Note: the PDK is modified. The flow below ran on IHP SG13G2 with a modified .lib file, in which the cells' delays, pin capacitances and power were randomly rescaled. The results are therefore not those of the original IHP SG13G2. The other PDK files (.lef, .gds, wire RC) are unchanged.

[src/rtl/cond_branch_unit.sv]
// Conditional branch resolver: pairs a branch request with one captured comparator
// flag set, evaluates the condition code and hands the decision to a consumer.
module cond_branch_unit #(
  parameter int CW = 16
) (
  input  logic          clk,
  input  logic          rst_n,
  input  logic          flag_valid,
  output logic          flag_ready,
  input  logic          flag_r,
  input  logic          flag_z,
  input  logic          flag_n,
  input  logic          br_valid,
  output logic          br_ready,
  input  logic [2:0]    br_cond,
  input  logic [31:0]   br_target,
  output logic          take_valid,
  input  logic          take_ready,
  output logic          take,
  output logic [31:0]   take_target,
  output logic [CW-1:0] resolved_cnt,
  output logic [CW-1:0] taken_cnt
);

  typedef enum logic [1:0] {IDLE, WAIT, EVAL, RESP} state_t;

  state_t      state, state_next;
  logic        stat_r, stat_z, stat_n, stat_valid;
  logic [2:0]  cond;
  logic [31:0] target;
  logic        capture, accept, handshake, cond_met;

  assign flag_ready = (state == IDLE) || (state == WAIT);
  assign br_ready   = (state == IDLE);
  assign capture    = flag_valid && flag_ready;
  assign accept     = br_valid && br_ready;
  assign handshake  = (state == RESP) && take_valid && take_ready;

  // Flags captured on the accepting edge are already registered by EVAL.
  always_comb begin
    cond_met = 1'b0;
    case (cond)
      3'b000:  cond_met = 1'b1;
      3'b001:  cond_met = stat_r;
      3'b010:  cond_met = !stat_r;
      3'b011:  cond_met = stat_z;
      3'b100:  cond_met = !stat_z;
      3'b101:  cond_met = stat_n;
      3'b110:  cond_met = !stat_n;
      default: cond_met = 1'b0;
    endcase
  end

  always_comb begin
    state_next = state;
    case (state)
      IDLE: if (accept) state_next = (stat_valid || capture) ? EVAL : WAIT;
      WAIT: if (capture) state_next = EVAL;
      EVAL: state_next = RESP;
      RESP: if (handshake) state_next = IDLE;
      default: state_next = IDLE;
    endcase
  end

  always_ff @(posedge clk or negedge rst_n) begin
    if (!rst_n) state <= IDLE;
    else        state <= state_next;
  end

  // A capture in IDLE simply overwrites flags not yet consumed.
  always_ff @(posedge clk or negedge rst_n) begin
    if (!rst_n) begin
      stat_r     <= 1'b0;
      stat_z     <= 1'b0;
      stat_n     <= 1'b0;
      stat_valid <= 1'b0;
    end else if (capture) begin
      stat_r     <= flag_r;
      stat_z     <= flag_z;
      stat_n     <= flag_n;
      stat_valid <= 1'b1;
    end else if (state == EVAL) begin
      stat_valid <= 1'b0;
    end
  end

  always_ff @(posedge clk or negedge rst_n) begin
    if (!rst_n) begin
      cond   <= 3'b000;
      target <= 32'h0;
    end else if (accept) begin
      cond   <= br_cond;
      target <= br_target;
    end
  end

  always_ff @(posedge clk or negedge rst_n) begin
    if (!rst_n) begin
      take_valid   <= 1'b0;
      take         <= 1'b0;
      take_target  <= 32'h0;
      resolved_cnt <= '0;
      taken_cnt    <= '0;
    end else if (state == EVAL) begin
      take_valid  <= 1'b1;
      take        <= cond_met;
      take_target <= target;
    end else if (handshake) begin
      take_valid   <= 1'b0;
      resolved_cnt <= resolved_cnt + 1'b1;
      taken_cnt    <= taken_cnt + {{(CW-1){1'b0}}, take};
    end
  end

endmodule

[config.mk]
export PLATFORM = ihp-sg13g2
export DESIGN_NAME = cond_branch_unit
export DESIGN_NICKNAME = d
export VERILOG_FILES = /design/src/rtl/cond_branch_unit.sv
export SDC_FILE = /design/constraint.sdc
export NUM_CORES = 1
export LEC_CHECK = 0
export BUFFER_PORTS_ARGS = -buffer_cell sg13g2_buf_2
export CAP_MARGIN = 10
export CELL_PAD_IN_SITES_DETAIL_PLACEMENT = 0
export CELL_PAD_IN_SITES_GLOBAL_PLACEMENT = 1
export CORE_AREA = 18 18 159 162
export DETAILED_ROUTE_END_ITERATION = 16
export DIE_AREA = 0 0 177 180
export GPL_ROUTABILITY_DRIVEN = 1
export HOLD_SLACK_MARGIN = 0.12
export LIB_FILES = /design/modified/sg13g2_stdcell_typ_1p20V_25C.lib
export MAX_ROUTING_LAYER = Metal4
export PLACE_DENSITY_LB_ADDON = 0.1
export SETUP_SLACK_MARGIN = 0.15
export SYNTH_ARGS = -nofsm -noshare
export SYNTH_HDL_FRONTEND = slang
export SYNTH_SLANG_ARGS = --single-unit
[constraint.sdc]
create_clock -name clk -period 0.8 [get_ports clk]
set_input_delay 0.16 -clock clk [delete_from_list [all_inputs] [get_ports clk]]
set_output_delay 0.16 -clock clk [all_outputs]
set_load 0.02 [all_outputs]
[ihp-sg13g2_excerpts/config.mk]
# Some lines of ihp-sg13g2/config.mk
# A value set with ?= is a default, which the design's own settings replace.
export DONT_USE_CELLS += \
sg13g2_lgcp_1 \
sg13g2_sighold \
sg13g2_slgcp_1 \
sg13g2_dfrbp_2
export IO_PLACER_V ?= Metal2
export IO_PLACER_H ?= Metal3
export CORE_MARGIN ?= 17.5
export PLACE_DENSITY ?= 0.65
export MIN_ROUTING_LAYER    ?= Metal2
export MAX_ROUTING_LAYER    ?= Metal5
[ihp-sg13g2_excerpts/tech.lef]
# Some lines of ihp-sg13g2/lef/sg13g2_tech.lef
LAYER Metal1
  TYPE ROUTING ;
  DIRECTION HORIZONTAL ;
  PITCH 0.42 ;
  WIDTH 0.16 ;
END Metal1
LAYER Metal2
  TYPE ROUTING ;
  DIRECTION VERTICAL ;
  PITCH 0.48 ;
  WIDTH 0.20 ;
END Metal2
LAYER Metal3
  TYPE ROUTING ;
  DIRECTION HORIZONTAL ;
  PITCH 0.42 ;
  WIDTH 0.20 ;
END Metal3
LAYER Metal4
  TYPE ROUTING ;
  DIRECTION VERTICAL ;
  PITCH 0.48 ;
  WIDTH 0.20 ;
END Metal4
LAYER Metal5
  TYPE ROUTING ;
  DIRECTION HORIZONTAL ;
  PITCH 0.42 ;
  WIDTH 0.20 ;
END Metal5
# Some lines of ihp-sg13g2/lef/sg13g2_stdcell.lef
SITE CoreSite
  CLASS CORE ;
  SIZE 0.48 BY 3.78 ;
END CoreSite
[ihp-sg13g2_excerpts/setRC.tcl]
# Some lines of ihp-sg13g2/setRC.tcl
# kohm/um and pF/um, for estimates until the routed wires are extracted.
set_layer_rc -layer Metal2 -resistance 2.53519E-03 -capacitance 1.69121E-04
set_layer_rc -layer Metal3 -resistance 1.54329E-03 -capacitance 1.82832E-04
set_layer_rc -layer Metal4 -resistance 6.31424E-04 -capacitance 1.66454E-04
set_layer_rc -layer Metal5 -resistance 6.84051E-04 -capacitance 8.57431E-05
set_wire_rc -signal -resistance 2.07259E-03 -capacitance 1.73072E-04
set_wire_rc -clock -resistance 2.48603E-03 -capacitance 1.44812E-04
[ihp-sg13g2_excerpts/modified/cells.lib]
/* modified .lib: these are not the original PDK's values */
/* An excerpt, not the whole library; the values are the modified ones that the flow read. Cells:
   for some kinds of gate, the type with the most instances after synthesis of run 1. Some cells of
   the worst setup path after layout of run 1 are included. Some of that path's arcs have their
   delay table, with only the index points near the path's slews and loads. Of an arc's conditions,
   only those that set its delay on the path are kept. The other tables are samples, cut to their
   first index points. Everything else is left out. */
/* /design/modified/sg13g2_stdcell_typ_1p20V_25C.lib (modified) */
library (sg13g2_stdcell_typ_1p20V_25C) {
  delay_model : table_lookup;
  capacitive_load_unit (1,pf);
  leakage_power_unit : "1pW";
  time_unit : "1ns";
  voltage_unit : "1V";
  input_threshold_pct_fall : 50;
  input_threshold_pct_rise : 50;
  nom_voltage : 1.2;
  output_threshold_pct_fall : 50;
  output_threshold_pct_rise : 50;
  slew_lower_threshold_pct_fall : 20;
  slew_lower_threshold_pct_rise : 20;
  slew_upper_threshold_pct_fall : 80;
  slew_upper_threshold_pct_rise : 80;
  power_lut_template (POWER_7x7ds1) {
    variable_1 : input_transition_time;
    variable_2 : total_output_net_capacitance;
  }
  lu_table_template (TIMING_DELAY_7x7ds1) {
    variable_1 : input_net_transition;
    variable_2 : total_output_net_capacitance;
  }
  power_lut_template (passive_POWER_7x1ds1) {
    variable_1 : input_transition_time;
  }
  cell (sg13g2_a21oi_1) {
    area : 9.072;
    cell_leakage_power : 200.335;
    pin (Y) {
      direction : "output";
      function : "!((A1*A2)+B1)";
      timing () {
        related_pin : "A1";
        timing_sense : negative_unate;
        timing_type : combinational;
        cell_rise (TIMING_DELAY_7x7ds1) {
          index_1 ("0.0186, 0.0966, 0.174");
          index_2 ("0.001, 0.0234, 0.039");
          values ( \
            "0.0464411, 0.176916, 0.266049", \
            "0.0719213, 0.20905, 0.298603", \
            "0.0858692, 0.236067, 0.326759" \
          );
        }
      }
    }
    pin (A1) {
      direction : "input";
      capacitance : 0.00220016;
    }
    pin (A2) {
      direction : "input";
      capacitance : 0.00222613;
    }
    pin (B1) {
      direction : "input";
      capacitance : 0.00210115;
    }
  }
  cell (sg13g2_and4_1) {
    area : 14.5152;
    cell_leakage_power : 429.902;
    pin (X) {
      direction : "output";
      function : "(A*B*C*D)";
      timing () {
        related_pin : "A";
        timing_sense : positive_unate;
        timing_type : combinational;
        cell_rise (TIMING_DELAY_7x7ds1) {
          index_1 ("0.0186, 0.0966, 0.174");
          index_2 ("0.001, 0.0234");
          values ( \
            "0.0830616, 0.143555", \
            "0.105018, 0.166011", \
            "0.12295, 0.184613" \
          );
        }
      }
    }
    pin (A) {
      direction : "input";
      capacitance : 0.00177733;
    }
    pin (B) {
      direction : "input";
      capacitance : 0.00187184;
    }
    pin (C) {
      direction : "input";
      capacitance : 0.00186839;
    }
    pin (D) {
      direction : "input";
      capacitance : 0.00187436;
    }
  }
  cell (sg13g2_buf_1) {
    area : 7.2576;
    cell_leakage_power : 168.785;
    pin (X) {
      direction : "output";
      function : "A";
    }
    pin (A) {
      direction : "input";
      capacitance : 0.00212759;
    }
  }
  cell (sg13g2_buf_8) {
    area : 23.5872;
    pin (X) {
      direction : "output";
      function : "A";
      timing () {
        related_pin : "A";
        timing_sense : positive_unate;
        timing_type : combinational;
        cell_rise (TIMING_DELAY_7x7ds1) {
          index_1 ("0.0186, 0.0966, 0.174");
          index_2 ("0.001, 0.1872, 0.312");
          values ( \
            "0.0441376, 0.101682, 0.136337", \
            "0.074006, 0.132479, 0.167016", \
            "0.093438, 0.153462, 0.187925" \
          );
        }
      }
    }
    pin (A) {
      direction : "input";
      capacitance : 0.00805183;
    }
  }
  cell (sg13g2_dfrbpq_1) {
    area : 48.9888;
    cell_leakage_power : 1327.34;
    pin (Q) {
      direction : "output";
      function : "IQ";
    }
    pin (CLK) {
      direction : "input";
      capacitance : 0.00296356;
      internal_power () {
        rise_power (passive_POWER_7x1ds1) {
          index_1 ("0.0186, 0.0966, 0.174");
          values ( \
            "0.0156865, 0.0151379, 0.0151754" \
          );
        }
      }
    }
    pin (D) {
      direction : "input";
      capacitance : 0.00151899;
    }
    pin (RESET_B) {
      direction : "input";
      capacitance : 0.00544273;
    }
    ff (IQ,IQN) {
      clear : "RESET_B'";
      clocked_on : "CLK";
      next_state : "D";
    }
  }
  cell (sg13g2_dfrbpq_2) {
    area : 50.8032;
    pin (Q) {
      direction : "output";
      function : "IQ";
      timing () {
        related_pin : "CLK";
        timing_sense : non_unate;
        timing_type : rising_edge;
        cell_rise (TIMING_DELAY_7x7ds1) {
          index_1 ("0.0186, 0.0966");
          index_2 ("0.001, 0.0468");
          values ( \
            "0.095463, 0.13637", \
            "0.116866, 0.157767" \
          );
        }
      }
    }
    pin (CLK) {
      direction : "input";
      capacitance : 0.00297359;
    }
    pin (D) {
      direction : "input";
      capacitance : 0.00152291;
    }
    pin (RESET_B) {
      direction : "input";
      capacitance : 0.00548987;
    }
    ff (IQ,IQN) {
      clear : "RESET_B'";
      clocked_on : "CLK";
      next_state : "D";
    }
  }
  cell (sg13g2_inv_1) {
    area : 5.4432;
    cell_leakage_power : 162.548;
    pin (Y) {
      direction : "output";
      function : "!(A)";
      timing () {
        related_pin : "A";
        timing_sense : negative_unate;
        timing_type : combinational;
        cell_rise (TIMING_DELAY_7x7ds1) {
          index_1 ("0.0186, 0.0966");
          index_2 ("0.001, 0.0234, 0.039");
          values ( \
            "0.0125445, 0.0517871, 0.0781636", \
            "0.0242984, 0.0777012, 0.105129" \
          );
        }
      }
    }
    pin (A) {
      direction : "input";
      capacitance : 0.00237998;
    }
  }
  cell (sg13g2_mux2_1) {
    area : 18.144;
    cell_leakage_power : 312.851;
    pin (X) {
      direction : "output";
      function : "(!S*A0)+(S*A1)";
      timing () {
        related_pin : "A0";
        timing_sense : positive_unate;
        timing_type : combinational;
        cell_rise (TIMING_DELAY_7x7ds1) {
          index_1 ("0.0186, 0.0966");
          index_2 ("0.001, 0.0234");
          values ( \
            "0.0692086, 0.131073", \
            "0.100319, 0.162475" \
          );
        }
      }
      internal_power () {
        related_pin : "S";
        rise_power (POWER_7x7ds1) {
          index_1 ("0.0186, 0.0966, 0.174");
          index_2 ("0.001, 0.0234");
          values ( \
            "0.0103475, 0.0107814", \
            "0.0102434, 0.0106553", \
            "0.0102078, 0.010539" \
          );
        }
      }
    }
    pin (A0) {
      direction : "input";
      capacitance : 0.00222444;
    }
    pin (A1) {
      direction : "input";
      capacitance : 0.00230769;
    }
    pin (S) {
      direction : "input";
      capacitance : 0.00404025;
    }
  }
  cell (sg13g2_nand2_2) {
    area : 10.8864;
    pin (Y) {
      direction : "output";
      function : "!(A*B)";
      timing () {
        related_pin : "B";
        timing_sense : negative_unate;
        timing_type : combinational;
        cell_fall (TIMING_DELAY_7x7ds1) {
          index_1 ("0.0186, 0.0966");
          index_2 ("0.001, 0.0468");
          values ( \
            "0.0321982, 0.127858", \
            "0.0550613, 0.163347" \
          );
        }
      }
    }
    pin (A) {
      direction : "input";
      capacitance : 0.00436146;
    }
    pin (B) {
      direction : "input";
      capacitance : 0.00445624;
    }
  }
  cell (sg13g2_nand3_1) {
    area : 9.072;
    cell_leakage_power : 149.958;
    pin (Y) {
      direction : "output";
      function : "!(A*B*C)";
    }
    pin (A) {
      direction : "input";
      capacitance : 0.00224622;
    }
    pin (B) {
      direction : "input";
      capacitance : 0.0023474;
    }
    pin (C) {
      direction : "input";
      capacitance : 0.00232375;
    }
  }
  cell (sg13g2_nor2_1) {
    area : 7.2576;
    cell_leakage_power : 116.922;
    pin (Y) {
      direction : "output";
      function : "!(A+B)";
    }
    pin (A) {
      direction : "input";
      capacitance : 0.00215888;
    }
    pin (B) {
      direction : "input";
      capacitance : 0.00207253;
    }
  }
  cell (sg13g2_nor4_2) {
    area : 21.7728;
    pin (Y) {
      direction : "output";
      function : "!(A+B+C+D)";
      timing () {
        related_pin : "D";
        timing_sense : negative_unate;
        timing_type : combinational;
        cell_rise (TIMING_DELAY_7x7ds1) {
          index_1 ("0.0186, 0.0966, 0.174");
          index_2 ("0.001, 0.0468");
          values ( \
            "0.0392275, 0.214146", \
            "0.0545184, 0.230285", \
            "0.0657783, 0.247487" \
          );
        }
      }
    }
    pin (A) {
      direction : "input";
      capacitance : 0.0040888;
    }
    pin (B) {
      direction : "input";
      capacitance : 0.00405918;
    }
    pin (C) {
      direction : "input";
      capacitance : 0.00402716;
    }
    pin (D) {
      direction : "input";
      capacitance : 0.00392912;
    }
  }
  cell (sg13g2_o21ai_1) {
    area : 9.072;
    cell_leakage_power : 187.427;
    pin (Y) {
      direction : "output";
      function : "!((A1+A2)*B1)";
      timing () {
        related_pin : "A1";
        timing_sense : negative_unate;
        timing_type : combinational;
        cell_rise (TIMING_DELAY_7x7ds1) {
          index_1 ("0.0186, 0.0966");
          index_2 ("0.001, 0.0234, 0.039");
          values ( \
            "0.05481, 0.183374, 0.271407", \
            "0.0781856, 0.209946, 0.298211" \
          );
        }
      }
    }
    pin (A1) {
      direction : "input";
      capacitance : 0.00320297;
    }
    pin (A2) {
      direction : "input";
      capacitance : 0.00317357;
    }
    pin (B1) {
      direction : "input";
      capacitance : 0.00304915;
    }
  }
  cell (sg13g2_or3_2) {
    area : 14.5152;
    cell_leakage_power : 390.182;
    pin (X) {
      direction : "output";
      function : "(A+B+C)";
      timing () {
        related_pin : "A";
        timing_sense : positive_unate;
        timing_type : combinational;
        cell_rise (TIMING_DELAY_7x7ds1) {
          index_1 ("0.0186, 0.0966, 0.174");
          index_2 ("0.001, 0.0468, 0.078");
          values ( \
            "0.0454259, 0.0903569, 0.117152", \
            "0.0721294, 0.117491, 0.144209", \
            "0.0912615, 0.137861, 0.164501" \
          );
        }
      }
    }
    pin (A) {
      direction : "input";
      capacitance : 0.00219784;
    }
    pin (B) {
      direction : "input";
      capacitance : 0.00214331;
    }
    pin (C) {
      direction : "input";
      capacitance : 0.0020372;
    }
  }
  cell (sg13g2_xnor2_1) {
    area : 14.5152;
    cell_leakage_power : 379.796;
    pin (Y) {
      direction : "output";
      function : "!(A^B)";
      timing () {
        related_pin : "B";
        timing_sense : positive_unate;
        timing_type : combinational;
        when : "A";
        cell_fall (TIMING_DELAY_7x7ds1) {
          index_1 ("0.0186, 0.0966");
          index_2 ("0.001, 0.0234");
          values ( \
            "0.0453221, 0.10281", \
            "0.0654935, 0.124501" \
          );
        }
      }
      internal_power () {
        related_pin : "B";
        rise_power (POWER_7x7ds1) {
          index_1 ("0.0186, 0.0966");
          index_2 ("0.001, 0.0234, 0.039");
          values ( \
            "0.00771602, 0.00768395, 0.0075089", \
            "0.00738895, 0.00754187, 0.00750471" \
          );
        }
      }
    }
    pin (A) {
      direction : "input";
      capacitance : 0.00399147;
    }
    pin (B) {
      direction : "input";
      capacitance : 0.0036127;
    }
  }
}
The following results are with the modified .lib, not the original.
== Use of the excerpt's cells after synthesis of run 1 ==
{| class="wikitable"
|+ Instances and area
! cell type !! count !! total area (um2)
|-
| dfrbpq_1 || 107 || 5241.8
|-
| mux2_1 || 72 || 1306.4
|-
| xnor2_1 || 24 || 348.4
|-
| nand3_1 || 13 || 117.9
|-
| inv_1 || 10 || 54.4
|-
| nor2_1 || 7 || 50.8
|-
| buf_1 || 5 || 36.3
|-
| o21ai_1 || 4 || 36.3
|-
| nor4_2 || 2 || 43.5
|-
| and4_1 || 2 || 29.0
|-
| a21oi_1 || 2 || 18.1
|-
| or3_2 || 1 || 14.5
|-
| types not in the excerpt (15) || 48 || 497.1
|-
| total || 297 || 7794.6
|}

== Worst setup path after layout of run 1, arc by arc ==
With extracted wires. A load is pins plus wire; the timer also models wire resistance, so a delay can differ from the table's value at that load.

* Kind: register to register
* Clock arrival at the launching flip-flop: 0.2148 ns

{| class="wikitable"
|+ Arcs
! cell type !! timing arc !! transitions !! wire delay to the input (ns) !! slew at the input (ns) !! load (pF) !! cell delay (ns)
|-
| dfrbpq_2 || CLK->Q || rise->rise || 0.0000 || 0.0217 || 0.0125 || 0.1066
|-
| nand4_1 || C->Y || rise->fall || 0.0001 || 0.0223 || 0.0035 || 0.0962
|-
| buf_2 || A->X || fall->fall || 0.0000 || 0.0727 || 0.0292 || 0.0983
|-
| nor4_2 || D->Y || fall->rise || 0.0002 || 0.0453 || 0.0086 || 0.0735
|-
| buf_8 || A->X || rise->rise || 0.0000 || 0.0856 || 0.0254 || 0.0774
|-
| buf_1 || A->X || rise->rise || 0.0003 || 0.0226 || 0.0060 || 0.0522
|-
| nand2_2 || B->Y || rise->fall || 0.0000 || 0.0266 || 0.0043 || 0.0416
|-
| xnor2_1 || B->Y || fall->fall || 0.0000 || 0.0317 || 0.0022 || 0.0518
|}

* Arrival time: 0.8131 ns
* Required time: 0.9513 ns
* Path slack: 0.1382 ns

The following results are with the modified .lib, not the original.
==> metrics, run 1 <==
Setup violations, final=0; Core ar.=19,700 um2; routability congestion estimate=0.655; Post-Place Worst Slack=-0.0135 ns; Synth Net Count=340; die area=31,900 um2; Placed Area=9050 um2; largest net degree at the start of global routing=17; internal power=21.5 mW; Ys Warns=1; Post-Layout Cell Count=519; RSZ-0062 raised after global routing=true; first-pass GRT wire length=22,200 um; post-layout min period=0.662 ns; switching share of power=0.156; vias in the first global route=3,238; Setup Crit Path Kind=flop to flop; antenna diode count=0; post-route setup TNS=0 ns; clk sinks=107; Die Wd=177 um; routed via count=2,763; WL final=14,100 um; final hold slack=0.152 ns; Layout fillers=1,013; dpl cells=431; maximum VDD drop=0.0241 V; IO buf count=110; Vias/cell=5.32; row count=37; ratio of cells with drive above 1 in the final layout=0.351; Worst setup SP type=flop; TritonCTS clock tree=done; # Taps=0; WP data arrival=0.81 ns; syn_area_per_cell=26.2 um2; GRT overflow=0; die span in y=180 um; total power draw=25.5 mW; synthesized flop and latch total=107; finished layout cell area=10,900 um2; final worst path period share=0.827; CP max FO=7; Final Max Slew Viols=0; Clock Tree Root=buf_8; unique cell type count in the Yosys netlist=27; most frequent cells in the layout=buf_2 (125), dfrbpq_1 (104), mux2_1 (72), dlygate4sd3_1 (40), buf_1 (26); area of the multi-input gates=2460 um2; Max Freq=1510 MHz; # IOs=111; Static Leak=1080 nW; Final ANT Viol Nets=0; initial antenna violation count=0; Hold Crit Class=flop to flop; Clock Path Buffers=2; Crit path required time=0.95 ns; Power Density=2330 nW/um2; status=finished with violations; critical path endpoint category=flop; failing checks=fanout limit; Register Area=5250 um2; Clock transition at path regs=0.02 ns; detailed-route wire length per cell=27.2 um; H-Tree Depth=4; fin nets=549; Worst slew margin=0.936; drc violations=0; Post-Syn Area=7790 um2; Initial Utilization=0.396; gr usage total=0.0852; Comb pwr share=0.189; max-fanout violation count=1; initial drt markers=87; drt pass-1 iters=4; post-detail-place hpwl=10,400 um; Fin. Hold Viols=0; final core utilization=0.556; Clock power frac=0.221; total CTS buffers=17; Area Growth Syn to Fin=40.4%; Flop pwr share=0.590; post-synthesis sequential area ratio=0.672; Max-Cap Viols=0; Worst-Margin Slew=0.162 ns; NetSw=3.98 mW; fin worst setup slack=0.138 ns; clock insertion delay at the later pin of the skew report=0.22 ns; final clock skew=0.00314 ns; most common cell after layout, fill and taps aside=buf_2; cell count after synthesis=297
-- worst paths after layout --
| check | start | end | slack [ns] | depth (start not counted) |
|---|---|---|---|---|
| setup / recovery | state[1]$_DFFE_PN0P_ | taken_cnt[10]$_DFFE_PN0P_ | 0.14 | 7 |
| hold / removal | resolved_cnt[15]$_DFFE_PN0P_ | resolved_cnt[15]$_DFFE_PN0P_ | 0.15 | 1 |
| setup reg to reg | state[1]$_DFFE_PN0P_ | taken_cnt[10]$_DFFE_PN0P_ | 0.14 | 7 |
| hold reg to reg | resolved_cnt[15]$_DFFE_PN0P_ | resolved_cnt[15]$_DFFE_PN0P_ | 0.15 | 1 |
| max in group asynchronous | rst_n | resolved_cnt[15]$_DFFE_PN0P_ | 0.41 | 3 |
| min in group asynchronous | rst_n | stat_r$_DFFE_PN0P_ | 0.19 | 2 |
-- cell type report --
class                   instances  area share
inverters                      10     0.00547
repair buffers                199       0.209
flip-flops and latches        107       0.479
multi-input cells             171       0.225
clock buffers                  32      0.0817
-- cell usage after synthesis --
cell	number	area share
xor2_1	8	0.015
nand3b_1	2	0.0033
nor2_1	7	0.0065
o21ai_1	4	0.0047
nor2b_1	1	0.0012
buf_4	1	0.0019
nor3_1	5	0.0058
dfrbpq_1	107	0.67
and4_1	2	0.0037
buf_2	3	0.0035
or4_1	1	0.0019
and2_1	1	0.0012
nor4_2	2	0.0056
or2_1	1	0.0012
or3_2	1	0.0019
a21o_1	1	0.0016
inv_1	10	0.0070
nand2_1	13	0.012
nand2b_1	2	0.0023
buf_1	5	0.0047
a22oi_1	1	0.0014
a221oi_1	1	0.0019
mux2_1	72	0.17
a21oi_1	2	0.0023
xnor2_1	24	0.045
nand3_1	13	0.015
nand4_1	7	0.0098
-- cells by family (layout without fill, tap and decap cells) --
logic type | Yosys count | count (layout) | share of synthesized area
simple gates | 58 | 58 | 0.0715
flops | 107 | 107 | 0.672
compound gates | 9 | 9 | 0.0119
mux | 72 | 72 | 0.168
buf+inv | 19 | 241 | 0.0170
xor+xnor | 32 | 32 | 0.0596
-- timing repair --
item / CTS / global route
setup endpoints to repair: 46 / 68
endpoints found under the hold margin: 41 / 0
pin swaps: 8 / 9
cloned: 0 / 0
resized for setup: 8 / 27
setup buffers: 8 / 8
hold buffers: 40 / 0
-- layer usage --
metal   vias up  GRT usage  wire [um]
Metal1     1552          -          -
Metal2     1199      0.151       7820
Metal3       12      0.100       6270
Metal4        0          0         50
Metal5        -          -          0
-- power by group through the flow --
stage	Sequential (mW)	Clock [mW]	Combinational (mW)
6_report	15.0	5.62	4.82
5_1_grt	15.2	5.92	5.19
2_1_floorplan	15.5	0	2.18
4_1_cts	15.1	5.74	4.59
3_3_place_gp	15.1	0	4.23
3_5_place_dp	15.1	0	4.30
-- state kept, by name (all words and copies together), names as in the netlist --
| signal | count |
|---|---|
| take_target | 32 |
| stat_n | 1 |
| take | 1 |
| cond | 3 |
| take_valid | 1 |
| stat_z | 1 |
| taken_cnt | 16 |
| stat_valid | 1 |
| resolved_cnt | 16 |
| target | 32 |
| state | 2 |
| stat_r | 1 |
-- worst max-delay path, stage by stage, from the launching register on --
cell,delay [ns]
dfrbpq_2,0.11
nand4_1,0.10
buf_2,0.10
nor4_2,0.07
buf_8,0.08
buf_1,0.05
nand2_2,0.04
xnor2_1,0.05
No activity file was read; power rests on OpenSTA's default activity.
==> run 2: changes to the inputs <==
CORE_AREA = 18 18 151 154   (was 18 18 159 162)
DIE_AREA = 0 0 169 172   (was 0 0 177 180)
The following results are with the modified .lib, not the original.
==> run 2 against run 1 <==
The flow still finishes with violations (fanout limit); worst setup slack got worse by 0.044 ns; via count rose by 3.3%; hold slack got worse by 0.013 ns; wire length fell by 0.77%; non-clock buffer count rose by 17; final area rose by 1.6%; register-to-register slack got worse by 0.04 ns; largest power group unchanged.
==> metrics, run 2 (same netlist as run 1, synthesis figures left out) <==
status=finished with violations (unchanged); failing checks=fanout limit (unchanged); Hold Crit Class=input port to flop (was flop to flop); Reg2Reg Depth=5 (was 7); Crit path required time=0.99 ns (was 0.95 ns); post-layout min period=0.706 ns (was 0.662 ns); row count=35 (was 37); maximum VDD drop=0.0325 V (was 0.0241 V); Clock Path Buffers=2 (unchanged); most common cell after layout, fill and taps aside=buf_2 (unchanged); largest net degree at the start of global routing=17 (unchanged); routed via count=2,854 (was 2,763); Core ar.=17,500 um2 (was 19,700 um2); antenna diode count=0 (unchanged); # IOs=111 (unchanged); Final Max Slew Viols=0 (unchanged); Static Leak=855 nW (was 1080 nW); drt pass-1 iters=4 (unchanged); Setup violations, final=0 (unchanged); RSZ-0062 raised after global routing=true (unchanged); Setup Crit Path Kind=flop to flop (unchanged); detailed-route wire length per cell=26.2 um (was 27.2 um); WL final=14,000 um (was 14,100 um); final clock skew=0.00303 ns (was 0.00314 ns); GRT overflow=0 (unchanged); Largest regs=take_target: 32 flops, target: 32 flops (unchanged); IO buf count=110 (unchanged); max-fanout violation count=1 (unchanged); final core utilization=0.635 (was 0.556); Worst-Margin Slew=0.143 ns (was 0.162 ns); post-detail-place hpwl=10,200 um (was 10,400 um); Placed Area=9030 um2 (was 9050 um2); Initial Utilization=0.445 (was 0.396); critical path endpoint category=flop (unchanged); Area Growth Syn to Fin=42.7% (was 40.4%); Hold Path Stages=4 (was 1); Die Wd=169 um (was 177 um); first-pass GRT wire length=21,200 um (was 22,200 um); # Taps=0 (unchanged); clock insertion delay at the later pin of the skew report=0.25 ns (was 0.22 ns); TritonCTS clock tree=done (unchanged); fin nets=566 (was 549); Worst setup SP type=flop (unchanged); Worst slew margin=0.943 (was 0.936); ratio of cells with drive above 1 in the final layout=0.377 (was 0.351); WP data arrival=0.89 ns (was 0.81 ns); Post-Place Worst Slack=-0.0103 ns (was -0.0135 ns); final hold slack=0.138 ns (was 0.152 ns); initial antenna violation count=0 (unchanged); fin worst setup slack=0.0942 ns (was 0.138 ns); CP max FO=5 (was 7); gr usage total=0.0918 (was 0.0852); Max Freq=1420 MHz (was 1510 MHz); Clock Tree Root=buf_4 (was buf_8); final worst path period share=0.882 (was 0.827); vias in the first global route=3,163 (was 3,238); finished layout cell area=11,100 um2 (was 10,900 um2); routability congestion estimate=0.643 (was 0.655); initial drt markers=82 (was 87); most frequent cells in the layout=buf_2 (105), dfrbpq_1 (93), mux2_1 (72), buf_8 (47), dlygate4sd3_1 (40) (was buf_2 (125), dfrbpq_1 (104), mux2_1 (72), dlygate4sd3_1 (40), buf_1 (26)); H-Tree Depth=4 (unchanged); Vias/cell=5.32 (about the same); Max-Cap Viols=0 (unchanged); die span in y=172 um (was 180 um); Clock transition at path regs=0.03 ns (was 0.02 ns); die area=29,100 um2 (was 31,900 um2); drc violations=0 (unchanged); clk sinks=107 (unchanged); Fin. Hold Viols=0 (unchanged); total CTS buffers=17 (unchanged); Final ANT Viol Nets=0 (unchanged); Power Density=2190 nW/um2 (was 2330 nW/um2)
[run 2: what timing repair did]
item / 4_1_cts / 5_1_grt
hold endpoints to repair: 41 / 0
pin swaps: 10 / 19
cloned: 0 / 0
hold buffers: 41 / 0
setup endpoints to repair: 55 / 97
gates resized for setup: 28 / 62
setup buffers: 12 / 18
[run 2: through the flow]
| step | cells | power [mW] | TNS (ns) |
|---|---|---|---|
| 2_1_floorplan | 297 | 17.6 | 0 |
| 3_3_place_gp | 433 | 19.3 | -0.00197 |
| 3_5_place_dp | 433 | 19.4 | -0.0205 |
| 4_1_cts | 518 | 23.5 | 0 |
| 5_1_grt | 536 | 25.2 | 0 |
| 6_report | 536 | 24.4 | 0 |
[run 2: path summary, 6_finish.rpt]
kind	startpoint	endpoint	slack, ns
max	state[0]$_DFFE_PN0P_	resolved_cnt[13]$_DFFE_PN0P_	0.09
min	br_valid	state[0]$_DFFE_PN0P_	0.14
max reg2reg	state[0]$_DFFE_PN0P_	resolved_cnt[13]$_DFFE_PN0P_	0.09
min reg2reg	resolved_cnt[15]$_DFFE_PN0P_	resolved_cnt[15]$_DFFE_PN0P_	0.15
max in group asynchronous	rst_n	take_target[10]$_DFFE_PN0P_	0.44
min in group asynchronous	rst_n	cond[2]$_DFFE_PN0P_	0.15
[run 2: final cells by class]
class,count,area (um2)
clock buffers,32,537
repair buffers,216,2770
multi-input cells,171,2490
flip-flops and latches,107,5270
fillers,819,6400
inverters,10,56.2
[run 2: critical path: stages (launching register included)]
cell and delay (ns):
dfrbpq_2 0.11, nand4_1 0.13, buf_2 0.10, nor4_2 0.11, nand4_1 0.13, xnor2_1 0.07
[run 2: routing by layer]
metal	track usage	vias to the layer above	routed length, um
Metal2	0.166	1251	7700
Metal3	0.105	21	6240
Metal1	-	1582	-
Metal4	0.000643	0	83
Metal5	-	-	0
[run 2: power by group]
group          switching [mW]  total [mW]  internal (mW)
Clock                    1.31        3.58           2.28
Sequential              0.775        15.1           14.3
Combinational            1.82        5.67           3.85
Total                    3.90        24.4           20.5
==> run 3: changes to the inputs <==
CORE_AREA = 20 20 153 156   (was 18 18 151 154)
DIE_AREA = 0 0 173 176   (was 0 0 169 172)
The following results are with the modified .lib, not the original.
==> run 3 against run 2 <==
The run still ends with fanout limit unresolved; first-iteration DRC count shrank 13%; clock skew is essentially flat; flip-flop and latch count is the same; largest power group unchanged; sequential share of layout area grew 0.85 points; combinational power shrank 11%; wire length grew 0.61%; global-route usage shrank 0.34 points; final area shrank 1.8%; highest routed layer unchanged; worst setup slack lost 0.0023 ns; largest cell class unchanged.
==> metrics, run 3 (same netlist as run 1, synthesis figures left out) <==
status=finished with violations (unchanged); failing checks=fanout limit (unchanged); critical path endpoint category=flop (unchanged); vias in the first global route=3,207 (was 3,163); most frequent cells in the layout=buf_2 (106), dfrbpq_1 (93), mux2_1 (72), dlygate4sd3_1 (42), buf_8 (40) (was buf_2 (105), dfrbpq_1 (93), mux2_1 (72), buf_8 (47), dlygate4sd3_1 (40)); Register Area=5270 um2 (unchanged); drt pass-1 iters=4 (unchanged); Initial Utilization=0.445 (unchanged); H-Tree Depth=4 (unchanged); initial antenna violation count=0 (unchanged); Worst slew margin=0.926 (was 0.943); finished layout cell area=10,900 um2 (was 11,100 um2); Static Leak=863 nW (was 855 nW); ratio of cells with drive above 1 in the final layout=0.376 (was 0.377); total power draw=23.7 mW (was 24.4 mW); largest net degree at the start of global routing=17 (unchanged); Placed Area=9060 um2 (was 9030 um2); WP data arrival=0.89 ns (about the same); CP max FO=7 (was 5); Post-Layout Cell Count=529 (was 536); IO buf count=110 (unchanged); row count=35 (unchanged); post-layout min period=0.708 ns (was 0.706 ns); fin nets=559 (was 566); GRT overflow=0 (unchanged); Metal4 routed WL=44 um (was 83 um); routed via count=2,786 (was 2,854); area of the multi-input gates=2500 um2 (was 2490 um2); most common cell after layout, fill and taps aside=buf_2 (unchanged); Fin. Hold Viols=0 (unchanged); clock insertion delay at the later pin of the skew report=0.25 ns (about the same); fin worst setup slack=0.0918 ns (was 0.0942 ns); clk sinks=107 (unchanged); Clock transition at path regs=0.03 ns (about the same); Final Max Slew Viols=0 (unchanged); Final ANT Viol Nets=0 (unchanged); first-pass GRT wire length=21,800 um (was 21,200 um); Hold Crit Class=input port to flop (unchanged); Setup violations, final=0 (unchanged); die area=30,400 um2 (was 29,100 um2); Clock Tree Root=buf_4 (unchanged); RSZ-0062 raised after global routing=true (unchanged); die span in y=176 um (was 172 um); Vias/cell=5.27 (was 5.32); Worst setup SP type=flop (unchanged); Metal3 wire length=6270 um (was 6240 um); antenna diode count=0 (unchanged); Power Density=2170 nW/um2 (was 2190 nW/um2); Max Freq=1410 MHz (was 1420 MHz); WL final=14,100 um (was 14,000 um); Area Growth Syn to Fin=40.2% (was 42.7%); final worst path period share=0.885 (was 0.882); max-fanout violation count=1 (unchanged); post-detail-place hpwl=10,700 um (was 10,200 um); total CTS buffers=17 (unchanged); # Taps=0 (unchanged); final clock skew=0.00253 ns (was 0.00303 ns); routability congestion estimate=0.676 (was 0.643); DR top layer=Metal4 (unchanged); # IOs=111 (unchanged); detailed-route wire length per cell=26.7 um (was 26.2 um); initial drt markers=71 (was 82); TritonCTS clock tree=done (unchanged); Layout fillers=850 (was 819); Metal2 wire length=7800 um (was 7700 um); Setup Crit Path Kind=flop to flop (unchanged); Hold Buf Count CTS=42 (was 41); maximum VDD drop=0.0202 V (was 0.0325 V); dpl cells=433 (unchanged); Max-Cap Viols=0 (unchanged); Post-Place Worst Slack=-0.0190 ns (was -0.0103 ns); Clock Path Buffers=2 (unchanged); gr usage total=0.0884 (was 0.0918); Die Wd=173 um (was 169 um); Largest regs=take_target: 32 flops, target: 32 flops (unchanged); Crit path required time=0.98 ns (was 0.99 ns); drc violations=0 (unchanged); final core utilization=0.623 (was 0.635); Core ar.=17,500 um2 (unchanged); Worst-Margin Slew=0.185 ns (was 0.143 ns)
-- run 3: changes by cell type in the layout (fill, tap and decap cells not counted), sizes merged --
cell | before | now
buf | 207 | 199
dlygate4sd2 | 1 | 0
dlygate4sd3 | 40 | 42
-- run 3: area by class of cell --
cell class | count | share of cell area
clock buffer | 32 | 0.0492
multi-input combinational | 171 | 0.229
inverter | 10 | 0.00548
timing repair buffer | 209 | 0.234
sequential | 107 | 0.482
-- run 3: layer usage --
layer   up-vias  track usage
Metal4        0            0
Metal5        -            -
Metal3        9        0.103
Metal1     1575            -
Metal2     1202        0.158
-- run 3: through the flow --
| step | TNS, ns | hold slack, ns |
|---|---|---|
| 6_report | 0 | 0.124 |
| 3_5_place_dp | -0.0558 | 0.150 |
| 4_1_cts | 0 | 0.131 |
| 2_1_floorplan | 0 | 0.172 |
| 3_3_place_gp | 0 | 0.149 |
| 5_1_grt | 0 | 0.124 |
-- run 3: repair_timing --
action,in CTS,in global routing
endpoints found under the hold margin,42,1
endpoints found under the setup margin,51,97
pin swaps,15,15
resized for setup,22,52
setup buffers,15,7
cloned,0,0
-- run 3: report_power, final --
part	total, mW	switching [mW]	internal (mW)
combinational	5.04	1.74	3.31
sequential	15.1	0.757	14.3
clock	3.56	1.29	2.27
total	23.7	3.78	19.9
-- run 3: final timing paths --
| kind | from | end | slack [ns] | cells after the start |
|---|---|---|---|---|
| max | take_valid$_DFFE_PN0P_ | taken_cnt[15]$_DFFE_PN0P_ | 0.09 | 6 |
| min | take_ready | state[0]$_DFFE_PN0P_ | 0.12 | 4 |
| max reg2reg | take_valid$_DFFE_PN0P_ | taken_cnt[15]$_DFFE_PN0P_ | 0.09 | 6 |
| min reg2reg | resolved_cnt[15]$_DFFE_PN0P_ | resolved_cnt[15]$_DFFE_PN0P_ | 0.15 | 1 |
| max in group asynchronous | rst_n | resolved_cnt[15]$_DFFE_PN0P_ | 0.18 | 4 |
| min in group asynchronous | rst_n | stat_z$_DFFE_PN0P_ | 0.41 | 3 |
-- run 3: worst max-delay path, stage by stage, from the launching register on --
cell	delay [ns]
dfrbpq_2	0.10
nand4_1	0.12
buf_2	0.09
nor4_2	0.07
buf_8	0.08
nand4_1	0.11
xnor2_1	0.07
